[src/rtl/inj_seq_pkg.sv]
// Shared widths, config payload type and helpers for the injection sequencer.
package inj_seq_pkg;

    localparam int unsigned INJ_NCH     = 4;
    localparam int unsigned INJ_PHASE_W = 16;
    localparam int unsigned INJ_CYC_W   = 32;

    // One channel's schedule: start phase, firing revolution, pulse width.
    typedef struct packed {
        logic [INJ_PHASE_W-1:0] phase;
        logic                   rev;
        logic [INJ_CYC_W-1:0]   on;
    } inj_cfg_t;

    localparam inj_cfg_t INJ_CFG_RESET = '{phase: '0, rev: 1'b0, on: '0};

    // Build a config entry from its individual fields.
    function automatic inj_cfg_t inj_cfg_pack(
        input logic [INJ_PHASE_W-1:0] phase,
        input logic                   rev,
        input logic [INJ_CYC_W-1:0]   on
    );
        inj_cfg_t c;
        c.phase = phase;
        c.rev   = rev;
        c.on    = on;
        return c;
    endfunction

    // A zero pulse width marks a channel as disabled.
    function automatic logic inj_cfg_enabled(input inj_cfg_t c);
        return (c.on != '0);
    endfunction

endpackage

[src/rtl/inj_pulse_timer.sv]
// Per-channel pulse timer: loads a width when idle, counts down to zero.
module inj_pulse_timer
    import inj_seq_pkg::*;
#(
    parameter int unsigned CYC_W = INJ_CYC_W
) (
    input  logic             clk,
    input  logic             rst_n,
    input  logic             load,
    input  logic [CYC_W-1:0] load_val,
    output logic             busy
);

    logic [CYC_W-1:0] timer_q;
    logic [CYC_W-1:0] timer_d;

    // Next count: load only from idle, otherwise decrement while nonzero.
    always_comb begin
        timer_d = timer_q;
        if (timer_q == '0) begin
            if (load) begin
                timer_d = load_val;
            end
        end else begin
            timer_d = timer_q - CYC_W'(1);
        end
    end

    // Count register; reset drops any pulse in progress.
    always_ff @(posedge clk) begin
        if (!rst_n) begin
            timer_q <= '0;
        end else begin
            timer_q <= timer_d;
        end
    end

    assign busy = (timer_q != '0);

endmodule

[src/rtl/inj_sequencer.sv]
// Multi-channel sequential injection scheduler: revolution tracking from crank
// sync, shadow/active config tables, phase match and per-channel pulse timers.
module inj_sequencer
    import inj_seq_pkg::*;
#(
    parameter  int unsigned NCH     = INJ_NCH,
    parameter  int unsigned PHASE_W = INJ_PHASE_W,
    parameter  int unsigned CYC_W   = INJ_CYC_W,
    localparam int unsigned CH_W    = (NCH > 1) ? $clog2(NCH) : 1
) (
    input  logic               clk,
    input  logic               rst_n,
    input  logic               en,
    input  logic               trigger,
    input  logic [PHASE_W-1:0] eng_phase,
    input  logic               cfg_valid,
    output logic               cfg_ready,
    input  logic [CH_W-1:0]    cfg_ch,
    input  logic [PHASE_W-1:0] cfg_phase,
    input  logic               cfg_rev,
    input  logic [CYC_W-1:0]   cfg_on,
    output logic               synced,
    output logic [NCH-1:0]     inj_out,
    output logic [NCH-1:0]     overlap_err
);

    // Engine-cycle tracking
    logic rev_q;
    logic rev_d;
    logic synced_q;
    logic synced_d;
    logic cfg_ready_q;

    // Config tables: shadow takes writes, active is used for matching
    inj_cfg_t shadow_q [NCH];
    inj_cfg_t shadow_d [NCH];
    inj_cfg_t active_q [NCH];
    inj_cfg_t active_d [NCH];
    inj_cfg_t sel_c    [NCH];

    logic [NCH-1:0] fire_c;
    logic [NCH-1:0] busy_c;
    logic [NCH-1:0] overlap_q;
    logic [NCH-1:0] overlap_d;

    logic sync_c;
    logic rev_n_c;
    logic synced_n_c;
    logic commit_c;
    logic accept_c;

    // Sync, revolution and commit decode for the current cycle.
    always_comb begin
        sync_c     = trigger && (eng_phase == '0);
        rev_n_c    = sync_c ? ~rev_q : rev_q;
        synced_n_c = synced_q | sync_c;
        commit_c   = sync_c && !rev_n_c;
        accept_c   = cfg_valid && cfg_ready_q;
        rev_d      = rev_n_c;
        synced_d   = synced_n_c;
    end

    // Shadow writes and atomic commit; commit copies the pre-write shadow.
    always_comb begin
        for (int unsigned i = 0; i < NCH; i++) begin
            shadow_d[i] = shadow_q[i];
            active_d[i] = commit_c ? shadow_q[i] : active_q[i];
            if (accept_c && (cfg_ch == CH_W'(i))) begin
                shadow_d[i] = inj_cfg_pack(INJ_PHASE_W'(cfg_phase), cfg_rev,
                                           INJ_CYC_W'(cfg_on));
            end
        end
    end

    // Phase/revolution match; on a commit cycle the new (shadow) config is used.
    always_comb begin
        fire_c    = '0;
        overlap_d = '0;
        for (int unsigned i = 0; i < NCH; i++) begin
            sel_c[i]  = commit_c ? shadow_q[i] : active_q[i];
            fire_c[i] = synced_n_c && trigger
                        && (eng_phase == PHASE_W'(sel_c[i].phase))
                        && (rev_n_c == sel_c[i].rev)
                        && inj_cfg_enabled(sel_c[i]);
            overlap_d[i] = fire_c[i] && busy_c[i];
        end
    end

    // Control and table registers.
    always_ff @(posedge clk) begin
        if (!rst_n) begin
            rev_q       <= 1'b1;
            synced_q    <= 1'b0;
            cfg_ready_q <= 1'b0;
            overlap_q   <= '0;
            for (int unsigned i = 0; i < NCH; i++) begin
                shadow_q[i] <= INJ_CFG_RESET;
                active_q[i] <= INJ_CFG_RESET;
            end
        end else begin
            rev_q       <= rev_d;
            synced_q    <= synced_d;
            cfg_ready_q <= 1'b1;
            overlap_q   <= overlap_d;
            for (int unsigned i = 0; i < NCH; i++) begin
                shadow_q[i] <= shadow_d[i];
                active_q[i] <= active_d[i];
            end
        end
    end

    // One pulse timer per channel; a fire while busy is dropped here.
    for (genvar g = 0; g < NCH; g++) begin : g_ch
        inj_pulse_timer #(
            .CYC_W (CYC_W)
        ) u_timer (
            .clk      (clk),
            .rst_n    (rst_n),
            .load     (fire_c[g] && !busy_c[g]),
            .load_val (CYC_W'(sel_c[g].on)),
            .busy     (busy_c[g])
        );
    end

    // en truncates the visible pulse without pausing the timers.
    assign inj_out     = busy_c & {NCH{en}};
    assign overlap_err = overlap_q;
    assign synced      = synced_q;
    assign cfg_ready   = cfg_ready_q;

endmodule

[config.mk]
export PLATFORM = ihp-sg13g2
export DESIGN_NAME = inj_sequencer
export DESIGN_NICKNAME = d
export VERILOG_FILES = /design/src/rtl/inj_seq_pkg.sv /design/src/rtl/inj_pulse_timer.sv /design/src/rtl/inj_sequencer.sv
export SDC_FILE = /design/constraint.sdc
export NUM_CORES = 1
export LEC_CHECK = 0
export ABC_AREA = 1
export BUFFER_PORTS_ARGS = -buffer_cell sg13g2_buf_1
export CORE_MARGIN = 18
export CORE_UTILIZATION = 35
export DETAILED_ROUTE_END_ITERATION = 8
export PLACE_DENSITY_LB_ADDON = 0.08
export RECOVER_POWER = 25
export SYNTH_ARGS = -nofsm -noshare
export SYNTH_HDL_FRONTEND = slang
export SYNTH_SLANG_ARGS = --single-unit
[constraint.sdc]
create_clock -name clk -period 3.22 [get_ports clk]
set_input_delay 0.161 -clock clk [delete_from_list [all_inputs] [get_ports clk]]
set_output_delay 0.161 -clock clk [all_outputs]
set_load 0.02 [all_outputs]
==> flow_summary.toml <==
[route]
drt-initial-drc-count = 962
drc = 0
wl_mm = 104
drtPass1Iterations = 4
num_vias = 20391
viasPerCell = 5.36
drtAntennaViolNets = 0
avgRoutedWirePerCell_um = 27.4

[hold_path]
hold_end = "shadow_q[2][45]$_SDFFE_PN0P_"
worstHoldStart = "cfg_phase[12]"
holdPathStages = 3
holdCritPathClass = "in2reg"

[place]
hpwl_mm = 84.1
port_buffers = 81
dp_worst_setup_slack_ps = 134
gp_congestion = 0.474
postPlaceCellArea_mm2 = 0.0511

[logic_synthesis]
yosysTopAreaCell = "dfrbpq_1"
ys_types = 33
avgSynthCellArea_um2 = 15.5
synth_top_area_share_pct = 55.1
ys_ff_latch = 527
netlist_instances = 3021
ys_top_cells_by_area = "dfrbpq_1, a21oi_1, o21ai_1"
synth_seq_area_share_pct = 55.1
syn-cell-area_mm2 = 0.0469
yosysWarnings = 1

[cells_and_area]
synthToLayoutAreaGrowth_pct = 18.5
seq_area_mm2 = 0.0258
multi_input_area_mm2 = 0.0170
drive_above_1_share_pct = 3.79
nFillCells = 8329
stdcell_area_mm2 = 0.0556
nets = 3859

[die]
num_tap_cells = 0
num_rows = 96
io_pins = 82
die_area_mm2 = 0.162
initial_core_util_pct = 35.3
die-width_um = 402
core_area_mm2 = 0.133
die_y_um = 402

[clock_network]
cts_tree = "done"
cts_max_path_buffers = 3
cts_root_buf = "buf_16"
clk_pin_slew_ps = 30
cts.sinks = 527
worstSkewPairLatency_ps = 340
cts_buffers = 83
htreeDepth = 4

[timing]
finalSetupViolCount = 0
worst_slew_pin_slew_ps = 458
worst_slack_ps = 374
relSlewSlack_pct = 81.7
post-route-period-util_pct = 88.4
maxSlewViolCount = 0
drv_fanout = 1
fmax_mhz = 351
skew_ps = 9.90
hold_viol_final = 0
rsz0062_at_grt = "no"
period_needed_ps = 2850
tns_ps = 0

[global_routing]
antenna_found_initial = 1
grt_pass1_vias = 21614
grt_pass1_wl_mm = 157
grt_use_total_pct = 8.46
overflow = 0
grt_max_degree = 17

[worst_setup_path]
rrSetupSlack_ps = 420
worstReg2RegEnd = "g_ch[1].u_timer.timer_q[3]$_SDFFE_PN0P_"
arrival_ps = 2680
critPathSlowestCell = "nand4_1"
path_cells = "nor2_2 -> nand4_1 -> nor3_2 -> nand4_1 -> nor3_2 -> nand4_1 -> buf_2 -> nor3_2 -> nand2_1 -> nor2_2 -> buf_1 -> nor2_1 -> buf_1"
path_max_fanout = 8
critPathRequiredTime_ps = 3060
regToRegStartpoint = "rev_q$_SDFF_PN1_"
cp_slowest_stage_delay_ps = 290
worstRegToRegCells = 19
criticalPathCategory = "reg2out"
worst_setup_path_start_kind = "flop"
end_kind = "output pin"

[run_status]
violations = "max-fanout violations"
status = "finished, violations left"

[power]
power_density_mw_per_mm2 = 343
p_leak_nw = 5050
peakVddDrop_uv = 9350

[flow_run]
maxCapViolCount = 0
-- where the power goes --
part	internal [mW]	total [mW]	switching, mW
clock network	4.37	6.50	2.13
registers	9.69	9.92	0.229
logic	1.04	2.62	1.58
-- what timing repair did --
item	in CTS	in global routing
setup buffers	4	5
gates resized for setup	0	2
pin swaps	2	3
endpoints found under the hold margin	1	0
cloned	0	0
hold buffers	1	0
setup endpoints to repair	2	3
-- per-layer routing --
layer   up-vias  wire (um)  GRT usage, %
Metal5        -         19             0
Metal1    11203          -             -
Metal3      272      48000          14.4
Metal2     8912      54000          19.8
Metal4        4       2210         0.119
-- worst max-delay path by stage --
| stage | startpoint | endpoint | slack (ps) | cells past startpoint |
|---|---|---|---|---|
| 3_5_place_dp | g_ch[0].u_timer.timer_q[0]$_SDFFE_PN0P_ | g_ch[0].u_timer.timer_q[9]$_SDFFE_PN0P_ | 130 | 13 |
| 3_3_place_gp | g_ch[0].u_timer.timer_q[0]$_SDFFE_PN0P_ | g_ch[0].u_timer.timer_q[16]$_SDFFE_PN0P_ | 190 | 13 |
| 4_1_cts | g_ch[1].u_timer.timer_q[0]$_SDFFE_PN0P_ | inj_out[1] | 100 | 12 |
| 5_1_grt | g_ch[1].u_timer.timer_q[0]$_SDFFE_PN0P_ | inj_out[1] | 0.3 | 13 |
| 6_report | g_ch[1].u_timer.timer_q[0]$_SDFFE_PN0P_ | inj_out[1] | 370 | 13 |
| 2_1_floorplan | eng_phase[1] | g_ch[0].u_timer.timer_q[25]$_SDFFE_PN0P_ | 1120 | 20 |
-- registers in the layout (all words and copies together) (netlist names) --
| register | flops |
|---|---|
| active_q | 196 |
| g_ch.u_timer.timer_q | 128 |
| overlap_err | 4 |
| shadow_q | 196 |
| rev_q | 1 |
| cfg_ready | 1 |
| synced | 1 |
-- cells by family (layout without fill, tap and decap cells) --
kind of cell           count (synthesis)  count (layout)  share of synthesized area [%]
buffers and inverters                537             790                           8.61
AND/OR/NAND/NOR                     1131            1131                           19.4
AO/OA/AOI/OAI                        756             756                           14.8
other                                  1             528                         0.0155
XOR/XNOR                              69              69                           2.14
flip-flops                           527             527                           55.1
-- layout make-up --
class	instances	share of cell area [%]
repair buffers	358	4.78
clock buffers	97	7.92
multi-input cells	1956	30.7
clock inverters	1	0.00979
tie cells	527	6.88
inverters	334	3.30
flip-flops and latches	527	46.4
diodes	1	0.00979
-- cell usage in the layout, fill, tap and decap left out, drive strengths merged --
cell type and instances:
nand4 24, o21ai 346, nand3b 4, a22oi 24
a21oi 382, or2 3, and3 3, nor2 434
nor3 85, antennanp 1, dfrbpq 527, dlygate4sd3 1
xnor2 54, a221oi 4, and2 66, nand2 341
xor2 15, nand3 35, tiehi 527, buf 454
nor4 23, nand2b 41, inv 335, nor2b 72
-- cell usage after synthesis, drive strengths merged --
library cell  number
nand2            341
tiehi              1
a21oi            382
xnor2             54
and3               3
buf              203
and2              66
a221oi             4
xor2              15
nor3              85
nand2b            41
nand3b             4
nand3             35
nor2             434
nor2b             72
a22oi             24
nand4             24
inv              334
dfrbpq           527
nor4              23
or2                3
o21ai            346
-- critical path: cells and delay by family, from the launching register on --
kind          cells  cell delay [ps]
flops             1              220
buf+inv           3              420
simple gates     10             1700
-- stage by stage --
stage                     power, mW  hold slack (ps)  utilization (%)  instances
after detailed placement       12.6              282             38.5       3692
final                          19.0             80.6             41.9       3801
after CTS                      19.1             4.18             41.9       3795
after global routing           19.8             25.6             41.9       3800
after global placement         12.5              278             38.5       3692
after floorplan                12.2              193                -       3547
Note: power is estimated with default switching activity, not from simulation.
